--- src/rtl/spi_pkg.sv ---
// spi_pkg: frame constants and controller state encoding shared by the SPI
// initiator (spi_master_ctrl) and the SPI peripheral that decodes its frames.
//
// A frame is ADDR (MSB first), one R/W bit, then DATA (MSB first).
package spi_pkg;

  localparam int SPI_ADDR_W  = 7;
  localparam int SPI_DATA_W  = 8;
  localparam int SPI_FRAME_W = 16;

  localparam logic SPI_RW_READ  = 1'b1;
  localparam logic SPI_RW_WRITE = 1'b0;

  typedef enum logic [2:0] {
    ST_IDLE  = 3'd0,
    ST_SETUP = 3'd1,
    ST_SHIFT = 3'd2,
    ST_HOLD  = 3'd3,
    ST_GAP   = 3'd4
  } spi_state_e;

endpackage

--- src/rtl/spi_sclk_gen.sv ---
// spi_sclk_gen: half-period divider and serial-clock register for the SPI
// initiator.
//
// Ports:
//   i_clk, i_rst_n  system clock, asynchronous active-low reset
//   i_en            divider runs while high; held at zero otherwise
//   i_clear         restart the half-period count (FSM state change)
//   i_toggle        sclk may toggle; sclk is forced low while this is low
//   o_tick          last cycle of a half-period (acts on the coming edge)
//   o_pre_tick      one cycle before o_tick would fire
//   o_rise/o_fall   sclk rises / falls on the coming clk edge
//   o_sclk          registered serial clock, idle low
module spi_sclk_gen #(
  parameter int CLK_DIV = 4
) (
  input  logic i_clk,
  input  logic i_rst_n,
  input  logic i_en,
  input  logic i_clear,
  input  logic i_toggle,
  output logic o_tick,
  output logic o_pre_tick,
  output logic o_rise,
  output logic o_fall,
  output logic o_sclk
);

  localparam int CNT_W = (CLK_DIV > 1) ? $clog2(CLK_DIV) : 1;
  localparam logic [CNT_W-1:0] CNT_LAST = CNT_W'(CLK_DIV - 1);
  localparam logic [CNT_W-1:0] CNT_PRE  = CNT_W'(CLK_DIV - 2);

  logic [CNT_W-1:0] r_cnt;
  logic             r_sclk;

  assign o_tick     = i_en && (r_cnt == CNT_LAST);
  assign o_pre_tick = i_en && (r_cnt == CNT_PRE);
  assign o_rise     = o_tick && i_toggle && !r_sclk;
  assign o_fall     = o_tick && i_toggle && r_sclk;
  assign o_sclk     = r_sclk;

  // The count never passes CNT_LAST: it returns to zero on every tick.
  always_ff @(posedge i_clk or negedge i_rst_n) begin
    if (!i_rst_n) begin
      r_cnt <= '0;
    end else if (!i_en || i_clear || o_tick) begin
      r_cnt <= '0;
    end else begin
      r_cnt <= r_cnt + 1'b1;
    end
  end

  always_ff @(posedge i_clk or negedge i_rst_n) begin
    if (!i_rst_n) begin
      r_sclk <= 1'b0;
    end else if (!i_toggle) begin
      r_sclk <= 1'b0;
    end else if (o_tick) begin
      r_sclk <= !r_sclk;
    end
  end

endmodule

--- src/rtl/spi_master_ctrl.sv ---
// spi_master_ctrl: SPI mode-0 initiator. Each accepted request produces one
// frame {addr, rw, data}, all MSB first, with cs low around 16 sclk pulses.
// Read frames send zeros in the data field and return the captured miso
// byte on rdata.
//
// Ports:
//   clk, reset_n         system clock, asynchronous active-low reset
//   start, rw, addr,     request; sampled together when the controller is
//   wdata                idle (busy low as seen by that edge)
//   busy                 request in progress
//   done                 one-cycle pulse when cs returns high
//   rdata                last read byte, valid from done onward
//   cs, sclk, mosi       SPI pins (registered)
//   miso                 SPI data from the peripheral
module spi_master_ctrl
  import spi_pkg::*;
#(
  parameter int CLK_DIV = 4,
  parameter int ADDR_W  = SPI_ADDR_W,
  parameter int DATA_W  = SPI_DATA_W
) (
  input  logic              clk,
  input  logic              reset_n,
  input  logic              start,
  input  logic              rw,
  input  logic [ADDR_W-1:0] addr,
  input  logic [DATA_W-1:0] wdata,
  output logic              busy,
  output logic              done,
  output logic [DATA_W-1:0] rdata,
  output logic              cs,
  output logic              sclk,
  output logic              mosi,
  input  logic              miso
);

  localparam int FRAME_W = ADDR_W + 1 + DATA_W;
  localparam int BIT_W   = $clog2(FRAME_W) + 1;
  localparam logic [BIT_W-1:0] LAST_BIT = BIT_W'(FRAME_W - 1);
  localparam logic [BIT_W-1:0] FIRST_RX = BIT_W'(ADDR_W + 1);

  if (CLK_DIV < 2) begin : g_bad_clk_div
    $error("spi_master_ctrl: CLK_DIV must be 2 or more");
  end

  spi_state_e r_state, w_state;

  // The frame MSB goes straight to mosi at acceptance, so the shift
  // register only holds the bits still to be sent.
  logic [FRAME_W-2:0] r_tx,  w_tx;
  logic [DATA_W-1:0]  r_rx,  w_rx;
  logic [DATA_W-1:0]  r_rdata, w_rdata;
  logic [BIT_W-1:0]   r_bit, w_bit;
  logic               r_rw,  w_rw;
  logic               r_busy, w_busy;
  logic               r_done, w_done;
  logic               r_cs,  w_cs;
  logic               r_mosi, w_mosi;

  logic w_en, w_clear, w_toggle;
  logic w_tick, w_pre_tick, w_rise, w_fall, w_sclk;

  assign w_en     = (r_state != ST_IDLE);
  assign w_toggle = (r_state == ST_SETUP) || (r_state == ST_SHIFT);
  assign w_clear  = (w_state != r_state);

  spi_sclk_gen #(
    .CLK_DIV (CLK_DIV)
  ) u_sclk_gen (
    .i_clk      (clk),
    .i_rst_n    (reset_n),
    .i_en       (w_en),
    .i_clear    (w_clear),
    .i_toggle   (w_toggle),
    .o_tick     (w_tick),
    .o_pre_tick (w_pre_tick),
    .o_rise     (w_rise),
    .o_fall     (w_fall),
    .o_sclk     (w_sclk)
  );

  always_comb begin
    w_state = r_state;
    w_tx    = r_tx;
    w_rx    = r_rx;
    w_rdata = r_rdata;
    w_bit   = r_bit;
    w_rw    = r_rw;
    w_busy  = r_busy;
    w_done  = 1'b0;
    w_cs    = r_cs;
    w_mosi  = r_mosi;

    unique case (r_state)
      ST_IDLE: begin
        if (start) begin
          w_tx    = {addr[ADDR_W-2:0], rw,
                     (rw == SPI_RW_READ) ? {DATA_W{1'b0}} : wdata};
          w_rw    = rw;
          w_busy  = 1'b1;
          w_cs    = 1'b0;
          w_mosi  = addr[ADDR_W-1];
          w_bit   = '0;
          w_state = ST_SETUP;
        end
      end

      // First sclk rise (bit 0) happens on the tick that leaves SETUP.
      ST_SETUP: begin
        if (w_tick) begin
          w_state = ST_SHIFT;
        end
      end

      ST_SHIFT: begin
        if (w_rise && (r_bit >= FIRST_RX)) begin
          w_rx = {r_rx[DATA_W-2:0], miso};
        end
        if (w_fall) begin
          if (r_bit == LAST_BIT) begin
            // Last bit stays on mosi through HOLD.
            w_bit   = '0;
            w_state = ST_HOLD;
          end else begin
            w_bit  = r_bit + 1'b1;
            w_mosi = r_tx[FRAME_W-2];
            w_tx   = {r_tx[FRAME_W-3:0], 1'b0};
          end
        end
      end

      ST_HOLD: begin
        if (w_tick) begin
          w_cs    = 1'b1;
          w_mosi  = 1'b0;
          w_done  = 1'b1;
          if (r_rw == SPI_RW_READ) begin
            w_rdata = r_rx;
          end
          w_state = ST_GAP;
        end
      end

      // Leave one cycle early so busy is already low on the edge that
      // completes the H-cycle gap; a waiting start is taken on that edge,
      // giving exactly H cycles of cs high between frames.
      ST_GAP: begin
        if (w_pre_tick) begin
          w_busy  = 1'b0;
          w_state = ST_IDLE;
        end
      end

      default: begin
        w_state = ST_IDLE;
      end
    endcase
  end

  always_ff @(posedge clk or negedge reset_n) begin
    if (!reset_n) begin
      r_state <= ST_IDLE;
    end else begin
      r_state <= w_state;
    end
  end

  always_ff @(posedge clk or negedge reset_n) begin
    if (!reset_n) begin
      r_tx    <= '0;
      r_rx    <= '0;
      r_rdata <= '0;
      r_bit   <= '0;
      r_rw    <= 1'b0;
      r_busy  <= 1'b0;
      r_done  <= 1'b0;
      r_cs    <= 1'b1;
      r_mosi  <= 1'b0;
    end else begin
      r_tx    <= w_tx;
      r_rx    <= w_rx;
      r_rdata <= w_rdata;
      r_bit   <= w_bit;
      r_rw    <= w_rw;
      r_busy  <= w_busy;
      r_done  <= w_done;
      r_cs    <= w_cs;
      r_mosi  <= w_mosi;
    end
  end

  assign busy  = r_busy;
  assign done  = r_done;
  assign rdata = r_rdata;
  assign cs    = r_cs;
  assign sclk  = w_sclk;
  assign mosi  = r_mosi;

endmodule
--- config.mk ---
export PLATFORM = ihp-sg13g2
export DESIGN_NAME = spi_master_ctrl
export DESIGN_NICKNAME = d
export VERILOG_FILES = /design/src/rtl/spi_pkg.sv /design/src/rtl/spi_sclk_gen.sv /design/src/rtl/spi_master_ctrl.sv
export SDC_FILE = /design/constraint.sdc
export NUM_CORES = 1
export LEC_CHECK = 0
export ABC_AREA = 1
export BUFFER_PORTS_ARGS = -buffer_cell sg13g2_buf_2
export CAP_MARGIN = 30
export CELL_PAD_IN_SITES_DETAIL_PLACEMENT = 1
export CELL_PAD_IN_SITES_GLOBAL_PLACEMENT = 1
export CORE_AREA = 20 20 123 126
export CTS_CLUSTER_DIAMETER = 100
export CTS_CLUSTER_SIZE = 4
export DETAILED_ROUTE_END_ITERATION = 10
export DIE_AREA = 0 0 143 146
export GPL_ROUTABILITY_DRIVEN = 0
export GPL_TIMING_DRIVEN = 0
export HOLD_SLACK_MARGIN = 0.02
export PLACE_DENSITY_LB_ADDON = 0.3
export SETUP_SLACK_MARGIN = 0.4
export SYNTH_ARGS = -nofsm -noshare
export SYNTH_HDL_FRONTEND = slang
export SYNTH_SLANG_ARGS = --single-unit
--- constraint.sdc ---
create_clock -name clk -period 1 [get_ports clk]
set_input_delay 0.05 -clock clk [delete_from_list [all_inputs] [get_ports clk]]
set_output_delay 0.05 -clock clk [all_outputs]
set_load 0.02 [all_outputs]
==> results.sh, run 1 <==
export IMPL_first_global_vias=2310
export IMPL_drv_fanout=0
export IMPL_combinational_family_with_the_most_area_after_synthesis="simple AND/OR/NAND/NOR gates"
export IMPL_hold_slack_ns=0.0511
export IMPL_metal4_wirelength_um=90
export IMPL_synthXorXnorAreaFrac=0.00688
export IMPL_grt_antenna_before_repair=0
export IMPL_buffer_ports_inserted=32
export IMPL_syn_nets=298
export IMPL_worstSkewPairLatency_ns=0.24
export IMPL_vias=2178
export IMPL_synthSimpleGateAreaFrac=0.271
export IMPL_achievable_frequency_mhz=798
export IMPL_tritoncts_clock_tree="done"
export IMPL_post_synth_num_cell_types=22
export IMPL_wirelength_metal2_um=5740
export IMPL_num_rows=27
export IMPL_power_uw=3430
export IMPL_timing_critical_path_fanout_max=8
export IMPL_cp_end_kind="flop"
export IMPL_unrepaired_setup_endpoints_after_global_routing="yes"
export IMPL_max_slew_margin=0.902
export IMPL_cts_root_to_sink_buffers=2
export IMPL_numCtsBuffers=9
export IMPL_detail_route_iter0_violations=117
export IMPL_ys_ff_latch=47
export IMPL_run_status="finished with violations"
export IMPL_netlist_top_cells_area="dfrbpq_1 55%, nand2_1 15%, o21ai_1 6.9%"
export IMPL_critPathRequiredTime_ns=1.12
export IMPL_syn_inst=278
export IMPL_setup_skew_after_layout_ns=0.00704
export IMPL_syn2layout_area_growth_pct=40.1
export IMPL_netlist_top_cell_by_area="dfrbpq_1"
export IMPL_synthTopCellsByCount="88 x nand2_1, 47 x dfrbpq_1, 32 x o21ai_1"
export IMPL_antenna_cells_inserted=0
export IMPL_cts_htree_levels=3
export IMPL_cell_area_after_synthesis_um2=4220
export IMPL_post_dp_hpwl_um=6240
export IMPL_synth_warning_count=1
export IMPL_number_of_nets_with_antenna_violations_after_routing=0
export IMPL_timing_setup_critical_path_class="flop to flop"
export IMPL_fin_tns_setup_ns=-8.19
export IMPL_global_route_total_usage_across_every_layer=0.0640
export IMPL_synth_main_ff_cell="dfrbpq_1"
export IMPL_highest_layer="Metal4"
export IMPL_global_route_wire_length_before_repair_um=15000
export IMPL_synth_compound_gate_area_share=0.0912
export IMPL_drt_pass1_iterations=4
export IMPL_seq_area_frac_synth=0.546
export IMPL_worst_ep_arrival_time_ns=1.37
export IMPL_synth_area_per_cell_um2=15.2
export IMPL_vert_die_dim_um=146
export IMPL_layout_setup_ws_ns=-0.253
export IMPL_count_of_max_cap_constraint_violations=0
export IMPL_clk_pin_slew_ns=0.05
export IMPL_routed_wire_length_on_metal3_um=3940
export IMPL_yosys_area_top_type_share=0.546
export IMPL_grt_start_max_net_pins=9
export IMPL_well_tap_count=0
export IMPL_leakage_uw=0.292
export IMPL_aggregate_global_routing_overflow=0
export IMPL_yosys_cell_count_top_type="nand2_1"
export IMPL_final_net_count=398
export IMPL_remaining_drc_errors=0
export IMPL_design_die_area_um2=20900
export IMPL_start_util=0.402
export IMPL_io_pin_count=33
export IMPL_ctsRootBufferMaster="buf_4"
export IMPL_hold_viol_final=0
export IMPL_failed_checks="setup timing"
export IMPL_post_dr_vias_cell=5.70
export IMPL_vdd_drop_max_mv=10.6
export IMPL_p_per_area_nw_per_um2=580
export IMPL_setup_violations=40
export IMPL_worst_slew_pin_slew_ns=0.245
export IMPL_detailed_route_wire_length_um=9770
export IMPL_startpoint_type="flop"
export IMPL_finalCriticalPeriod_ns=1.25
export IMPL_min_path_type="input pin to flop"
export IMPL_wl_per_cell_um=25.6
export IMPL_synth_mux_area_fraction=0
export IMPL_period_share=1.25
export IMPL_die_w_um=143
export IMPL_core_um2=10500
export IMPL_drv_slew=0
export IMPL_clkSinkCount=47
export IMPL_drive_gt1_frac=0.382
metrics by stage:
| stage | utilization | setup slack [ns] | std cells | cell area (µm²) |
|---|---|---|---|---|
| floorplan | - | 0.00910 | 278 | 4300 |
| global placement | 0.438 | -0.197 | 310 | 4590 |
| detailed placement | 0.450 | -0.650 | 328 | 4720 |
| CTS | 0.530 | -0.212 | 371 | 5550 |
| global route | 0.564 | -0.347 | 382 | 5910 |
| finish | 0.564 | -0.253 | 382 | 5910 |
flip-flops by register name, indices dropped and copies added, names as in the netlist:
signal	count
r_rx	8
busy	1
r_state	3
done	1
cs	1
u_sclk_gen.r_cnt	2
mosi	1
r_rw	1
r_bit	5
u_sclk_gen.o_sclk	1
r_tx	15
rdata	8
cells in the final DEF (no fill, tap or decap), types with 2 or more instances in the layout:
master / synthesis / final
buf_2: 4 / 29
dfrbpq_1: 47 / 31
a21oi_1: 8 / 5
nand2b_1: 2 / 2
nand2_1: 88 / 61
nand2_2: 6 / 33
a22oi_1: 2 / 2
buf_1: 2 / 37
buf_4: 4 / 17
inv_2: 2 / 6
a21oi_2: 0 / 3
dfrbpq_2: 0 / 16
buf_16: 0 / 6
inv_1: 30 / 26
nand4_1: 8 / 8
o21ai_1: 32 / 32
nor2_2: 2 / 8
buf_8: 3 / 26
nand3_1: 22 / 22
nor2_1: 10 / 4
kinds of logic after synthesis:
logic type             count (synthesis)
AND/OR/NAND/NOR                      142
flip-flops                            47
buffers and inverters                 45
AO/OA/AOI/OAI                         42
XOR/XNOR                               2
report_power, final:
| part | internal [µW] | switching [µW] |
|---|---|---|
| Clock | 390 | 443 |
| Combinational | 32.4 | 46.9 |
| Sequential | 2510 | 2.35 |
critical path: stages (launching register included):
cell      delay (ns)
dfrbpq_2        0.20
nor2_2          0.05
buf_8           0.08
buf_16          0.07
nand2_2         0.03
nand3_1         0.17
nand2_2         0.09
buf_2           0.10
buf_8           0.07
buf_16          0.07
nand4_1         0.13
nand2_2         0.07
what timing repair did:
item,CTS,global route
resized for setup,72,41
hold buffers,1,0
pin swaps,8,6
setup buffers,27,11
endpoints found under the hold margin,1,0
setup endpoints to repair,58,75
routing by layer:
| metal | track usage | up-vias |
|---|---|---|
| Metal4 | 0 | 0 |
| Metal2 | 0.167 | 1023 |
| Metal5 | 0 | - |
| Metal1 | - | 1137 |
| Metal3 | 0.0960 | 18 |
area by class of cell:
| class | count | area, µm² |
|---|---|---|
| Multi-Input combinational cell | 186 | 1700 |
| Buffer | 13 | 263 |
| Clock buffer | 14 | 167 |
| Inverter | 32 | 191 |
| Timing Repair Buffer | 89 | 1250 |
| Fill cell | 702 | 4580 |
| Clock inverter | 1 | 5.44 |
| Sequential cell | 47 | 2330 |
final timing paths:
kind,start,endpoint,slack (ns),depth (start not counted)
max,r_state[0],r_tx[8],-0.25,11
max in group asynchronous,reset_n,r_bit[2],0.45,4
max reg2reg,r_state[0],r_tx[8],-0.25,11
min reg2reg,u_sclk_gen.r_cnt[0],u_sclk_gen.r_cnt[0],0.28,1
min in group asynchronous,reset_n,rdata[6],0.19,2
min,start,busy,0.05,3
No activity file was read; power rests on OpenSTA's default activity.
==> run 2, diff against run 1 <==
--- a/config.mk
+++ b/config.mk
@@ -10,11 +10,11 @@
 export CAP_MARGIN = 30
 export CELL_PAD_IN_SITES_DETAIL_PLACEMENT = 1
 export CELL_PAD_IN_SITES_GLOBAL_PLACEMENT = 1
-export CORE_AREA = 20 20 123 126
+export CORE_AREA = 20 20 115 118
 export CTS_CLUSTER_DIAMETER = 100
 export CTS_CLUSTER_SIZE = 4
 export DETAILED_ROUTE_END_ITERATION = 10
-export DIE_AREA = 0 0 143 146
+export DIE_AREA = 0 0 135 138
 export GPL_ROUTABILITY_DRIVEN = 0
 export GPL_TIMING_DRIVEN = 0
 export HOLD_SLACK_MARGIN = 0.02
==> constraint.sdc (replaced) <==
create_clock -name clk -period 1.5 [get_ports clk]
set_input_delay 0.075 -clock clk [delete_from_list [all_inputs] [get_ports clk]]
set_output_delay 0.075 -clock clk [all_outputs]
set_load 0.02 [all_outputs]
==> results.sh, run 2 (synthesized netlist as in run 1, its figures left out) <==
export IMPL_clkSinkCount=47
export IMPL_largest_register="r_tx"
export IMPL_cp_end_kind="flop"
export IMPL_crit_cells=14
export IMPL_grt_start_max_net_pins=9
export IMPL_global_route_total_usage_across_every_layer=0.0706
export IMPL_vert_die_dim_um=138
export IMPL_count_of_max_cap_constraint_violations=0
export IMPL_wirelength_metal2_um=5410
export IMPL_core_um2=8940
export IMPL_reg2reg_slack_ns=0.23
export IMPL_n_fill_cell=614
export IMPL_cts_hold_fix_buffers=0
export IMPL_worst_r2r_startpoint="r_state[0]"
export IMPL_drt_pass1_iterations=4
export IMPL_routed_wire_length_on_metal3_um=4010
export IMPL_vdd_drop_max_mv=3.88
export IMPL_start_util=0.472
export IMPL_area_of_the_multi_input_gates_um2=1680
export IMPL_number_of_nets_with_antenna_violations_after_routing=0
export IMPL_largest_register_ffs=15
export IMPL_critPathRequiredTime_ns=1.60
export IMPL_min_path_type="input pin to flop"
export IMPL_achievable_frequency_mhz=789
export IMPL_cp_cell_sequence="nor2_2, buf_8, buf_16, nand2_2, nand3_1, buf_1, buf_1, buf_1, buf_1, buf_1, buf_2, buf_8, inv_2, nor3_2"
export IMPL_num_rows=25
export IMPL_metal4_wirelength_um=273
export IMPL_hold_viol_final=0
export IMPL_worst_slew_pin_slew_ns=0.253
export IMPL_timing_critical_path_fanout_max=3
export IMPL_die_w_um=135
export IMPL_cp_top_family="buffers and inverters"
export IMPL_drv_fanout=0
export IMPL_cp_slowest_cell="dfrbpq_2"
export IMPL_aggregate_global_routing_overflow=0
export IMPL_r2r_worst_path_depth=14
export IMPL_drive_gt1_frac=0.336
export IMPL_vias=2237
export IMPL_design_die_area_um2=18600
export IMPL_post_layout_nonfiller_instances=378
export IMPL_detailed_route_wire_length_um=9690
export IMPL_reg2reg_to="u_sclk_gen.o_sclk"
export IMPL_setup_violations=0
export IMPL_wl_per_cell_um=25.6
export IMPL_cts_htree_levels=3
export IMPL_well_tap_count=0
export IMPL_timing_setup_critical_path_class="flop to flop"
export IMPL_global_route_wire_length_before_repair_um=14700
export IMPL_setup_skew_after_layout_ns=0.0109
export IMPL_clk_pin_slew_ns=0.05
export IMPL_min_from="miso"
export IMPL_hold_slack_ns=0.0345
export IMPL_hold_depth=3
export IMPL_tritoncts_clock_tree="done"
export IMPL_worstSkewPairLatency_ns=0.23
export IMPL_fin_tns_setup_ns=0
export IMPL_drv_slew=0
export IMPL_startpoint_type="flop"
export IMPL_first_global_vias=2336
export IMPL_whs_endpoint="r_rx[0]"
export IMPL_remaining_drc_errors=0
export IMPL_ctsRootBufferMaster="buf_4"
export IMPL_worst_path_largest_cell_delay_ns=0.20
export IMPL_antenna_cells_inserted=0
export IMPL_numCtsBuffers=9
export IMPL_post_dp_hpwl_um=6320
export IMPL_worst_ep_arrival_time_ns=1.37
export IMPL_p_per_area_nw_per_um2=397
export IMPL_cts_root_to_sink_buffers=2
export IMPL_leakage_uw=0.202
export IMPL_io_pin_count=33
export IMPL_buffer_ports_inserted=32
export IMPL_unrepaired_setup_endpoints_after_global_routing="yes"
export IMPL_seqCellArea_um2=2310
export IMPL_syn2layout_area_growth_pct=32.9
export IMPL_grt_antenna_before_repair=0
export IMPL_layout_cells_most_common_list="63 x nand2_1, 41 x buf_2, 41 x dfrbpq_1, 34 x buf_1, 32 x o21ai_1"
export IMPL_cp_common_cell="buf_1"
export IMPL_final_net_count=399
export IMPL_most_frequent_standard_cell_in_the_layout_excluding_fill_and_tap_cells="nand2_1"
export IMPL_placed_cells=328
export IMPL_run_status="completed"
export IMPL_max_slew_margin=0.899
export IMPL_worst_path_buf_inv=10
export IMPL_finalCriticalPeriod_ns=1.27
export IMPL_detail_route_iter0_violations=107
export IMPL_period_share=0.845
export IMPL_post_dr_vias_cell=5.92
-- run 2: changes by cell type in the layout (fill, tap and decap cells not counted), sizes merged --
cell	previous run	this run
dlygate4sd3	1	0
buf	115	112
-- run 2: stage by stage --
stage	instance area [µm²]	util	setup slack [ns]	total power, µW
2_1_floorplan	4220	-	0.501	1700
3_3_place_gp	4510	0.504	0.287	1740
3_5_place_dp	4640	0.519	-0.137	1740
4_1_cts	5340	0.598	0.324	2230
5_1_grt	5600	0.627	0.167	2280
6_report	5600	0.627	0.233	2220
-- run 2: cell type report --
class                           instances  share of cell area
Multi-Input combinational cell        186               0.299
Clock buffer                            9              0.0233
Buffer                                 13              0.0366
Sequential cell                        47               0.413
Inverter                               32              0.0330
Clock inverter                          1            0.000971
Timing Repair Buffer                   90               0.194
-- run 2: worst max path at each step --
stage / end / slack (ns) / start
after floorplan: r_tx[6] / 0.50 / r_bit[0]
after global placement: r_tx[4] / 0.29 / r_state[2]
after detailed placement: r_tx[0] / -0.14 / r_state[1]
after CTS: r_tx[10] / 0.32 / r_state[2]
after global routing: rdata[5] / 0.17 / r_state[0]
final: u_sclk_gen.o_sclk / 0.23 / r_state[0]
-- run 2: per-layer routing --
metal   global-route usage  part of all wire  up-vias
Metal3               0.112              0.41       50
Metal2               0.177              0.56     1054
Metal1                   -                 -     1133
Metal5                   0                 0        -
Metal4                   0             0.028        0
-- run 2: power breakdown --
group          switching (µW)  internal, µW
clock                     277           223
combinational            29.6          18.4
sequential               1.54          1670
total                     308          1910
-- run 2: repair_timing --
| action | 4_1_cts | 5_1_grt |
|---|---|---|
| pin swaps | 10 | 9 |
| gates resized for setup | 60 | 38 |
| setup endpoints to repair | 43 | 41 |
| setup buffers | 33 | 7 |
-- run 2: worst reg2reg max path, delay by kind of cell (launching register included) --
family                 cells  stage delay [ns]
buffers and inverters     10             0.68
and+or+nand+nor            4             0.27
DFF                        1             0.20
==> run 3, diff against run 2 <==
--- a/config.mk
+++ b/config.mk
@@ -10,11 +10,11 @@
 export CAP_MARGIN = 30
 export CELL_PAD_IN_SITES_DETAIL_PLACEMENT = 1
 export CELL_PAD_IN_SITES_GLOBAL_PLACEMENT = 1
-export CORE_AREA = 20 20 115 118
+export CORE_AREA = 20 20 123 126
 export CTS_CLUSTER_DIAMETER = 100
 export CTS_CLUSTER_SIZE = 4
 export DETAILED_ROUTE_END_ITERATION = 10
-export DIE_AREA = 0 0 135 138
+export DIE_AREA = 0 0 143 146
 export GPL_ROUTABILITY_DRIVEN = 0
 export GPL_TIMING_DRIVEN = 0
 export HOLD_SLACK_MARGIN = 0.02
==> constraint.sdc (replaced) <==
create_clock -name clk -period 1.1 [get_ports clk]
set_input_delay 0.055 -clock clk [delete_from_list [all_inputs] [get_ports clk]]
set_output_delay 0.055 -clock clk [all_outputs]
set_load 0.02 [all_outputs]
==> results.sh, run 3 (synthesized netlist as in run 1, its figures left out) <==
export IMPL_run_status="finished with violations"
export IMPL_failed_checks="setup timing"
export IMPL_cp_end_kind="flop"
export IMPL_grt_antenna_before_repair=0
export IMPL_first_global_vias=2395
export IMPL_largest_register_ffs=15
export IMPL_cts_htree_levels=3
export IMPL_numCtsBuffers=9
export IMPL_area_of_the_multi_input_gates_um2=1730
export IMPL_final_core_utilization=0.576
export IMPL_largest_register="r_tx"
export IMPL_syn2layout_area_growth_pct=43.2
export IMPL_ctsRootBufferMaster="buf_4"
export IMPL_grt_start_max_net_pins=9
export IMPL_vias=2347
export IMPL_final_net_count=411
export IMPL_remaining_drc_errors=0
export IMPL_wirelength_metal2_um=6590
export IMPL_antenna_cells_inserted=0
export IMPL_leakage_uw=0.282
export IMPL_tritoncts_clock_tree="done"
export IMPL_seqCellArea_um2=2310
export IMPL_io_pin_count=33
export IMPL_n_fill_cell=701
export IMPL_setup_violations=40
export IMPL_startpoint_type="flop"
export IMPL_hold_viol_final=0
export IMPL_p_per_area_nw_per_um2=521
export IMPL_max_slew_margin=0.884
export IMPL_comb_power_share=0.023
export IMPL_worst_slew_pin_slew_ns=0.290
export IMPL_vert_die_dim_um=146
export IMPL_cell_internal_pwr_uw=2670
export IMPL_detailed_route_wire_length_um=11400
export IMPL_critPathRequiredTime_ns=1.22
export IMPL_metal4_wirelength_um=402
export IMPL_dpl_worst_slack_ns=-0.439
export IMPL_finalCriticalPeriod_ns=1.41
export IMPL_post_dr_vias_cell=5.93
export IMPL_count_of_max_cap_constraint_violations=0
export IMPL_p_switching_uw=477
export IMPL_p_clk_frac=0.253
export IMPL_setup_skew_after_layout_ns=0.0232
export IMPL_min_path_type="input pin to flop"
export IMPL_timing_critical_path_fanout_max=3
export IMPL_layout_cells_most_common_list="52 x nand2_1, 47 x buf_2, 43 x dfrbpq_1, 42 x nand2_2, 36 x buf_1"
export IMPL_vdd_drop_max_mv=3.33
export IMPL_achievable_frequency_mhz=710
export IMPL_aggregate_global_routing_overflow=0
export IMPL_worst_ep_arrival_time_ns=1.53
export IMPL_flop_pwr_share=0.724
export IMPL_global_route_wire_length_before_repair_um=15300
export IMPL_post_dp_hpwl_um=6300
export IMPL_clkSinkCount=47
export IMPL_fin_area_um2=6040
export IMPL_number_of_nets_with_antenna_violations_after_routing=0
export IMPL_post_layout_nonfiller_instances=396
export IMPL_drt_pass1_iterations=4
export IMPL_unrepaired_setup_endpoints_after_global_routing="yes"
export IMPL_most_frequent_standard_cell_in_the_layout_excluding_fill_and_tap_cells="nand2_1"
export IMPL_design_die_area_um2=20900
export IMPL_global_route_total_usage_across_every_layer=0.0652
export IMPL_core_um2=10500
export IMPL_detail_route_iter0_violations=151
export IMPL_start_util=0.402
export IMPL_worstSkewPairLatency_ns=0.25
export IMPL_hold_slack_ns=0.0687
export IMPL_cts_root_to_sink_buffers=2
export IMPL_drive_gt1_frac=0.394
export IMPL_buffer_ports_inserted=32
export IMPL_die_w_um=143
export IMPL_clk_pin_slew_ns=0.07
export IMPL_wl_per_cell_um=28.9
export IMPL_post_dp_cell_area_um2=4700
export IMPL_power_switching_fraction=0.151
export IMPL_routed_wire_length_on_metal3_um=4450
export IMPL_layout_setup_ws_ns=-0.309
export IMPL_period_share=1.28
export IMPL_timing_setup_critical_path_class="flop to flop"
export IMPL_drv_slew=0
export IMPL_placed_cells=328
export IMPL_drv_fanout=0
export IMPL_num_rows=27
export IMPL_well_tap_count=0
run 3: cell types whose count changed in the layout (fill, tap and decap cells not counted), sizes merged:
cell,before,now
buf,112,129
dlygate4sd3,0,1
run 3: power by group through the flow:
stage	combinational (µW)	sequential (µW)	clock [µW]
2_1_floorplan	9.94	2310	0
3_3_place_gp	58.4	2310	0
3_5_place_dp	65.9	2310	0
4_1_cts	69.6	2280	791
5_1_grt	77.2	2280	889
6_report	70.9	2280	797
run 3: cell type report:
| type | count | area share |
|---|---|---|
| Timing Repair Buffer | 102 | 0.224 |
| Multi-Input combinational cell | 186 | 0.287 |
| Buffer | 13 | 0.0436 |
| Clock inverter | 1 | 0.000902 |
| Inverter | 32 | 0.0331 |
| Clock buffer | 15 | 0.0289 |
| Sequential cell | 47 | 0.383 |
run 3: metrics by stage:
step / setup TNS [ns] / total power, µW
6_report: -7.46 / 3150
5_1_grt: -10.54 / 3240
4_1_cts: -2.94 / 3140
3_5_place_dp: -12.11 / 2380
3_3_place_gp: -0.995 / 2370
2_1_floorplan: 0 / 2320
run 3: final timing paths:
check | from | to | slack, ns | cells past startpoint
worst max-delay path | r_state[0] | u_sclk_gen.r_cnt[0] | -0.31 | 14
worst min-delay path | start | cs | 0.07 | 3
worst max register to register | r_state[0] | u_sclk_gen.r_cnt[0] | -0.31 | 14
worst min register to register | r_tx[11] | r_tx[11] | 0.29 | 2
max in group asynchronous | reset_n | r_bit[2] | 0.44 | 4
min in group asynchronous | reset_n | rdata[6] | 0.19 | 2
run 3: worst max-delay path: stages (launching register included):
cell	delay [ns]
dfrbpq_1	0.21
nor2_2	0.10
buf_8	0.10
buf_16	0.06
nand2_2	0.06
buf_2	0.09
buf_8	0.07
buf_1	0.06
buf_2	0.08
buf_2	0.08
buf_2	0.08
buf_1	0.07
buf_2	0.08
o21ai_1	0.06
nor2_1	0.07
run 3: what timing repair did:
item / 4_1_cts / 5_1_grt
setup buffers: 30 / 21
hold endpoints to repair: 1 / 0
hold buffers: 1 / 0
pin swaps: 11 / 17
setup endpoints to repair: 55 / 47
resized for setup: 69 / 55
run 3: layer usage:
metal,global-route usage,part of all wire,vias to the layer above
Metal4,0,0.035,0
Metal1,-,-,1158
Metal5,0,0,-
Metal2,0.172,0.58,1133
Metal3,0.0966,0.39,56
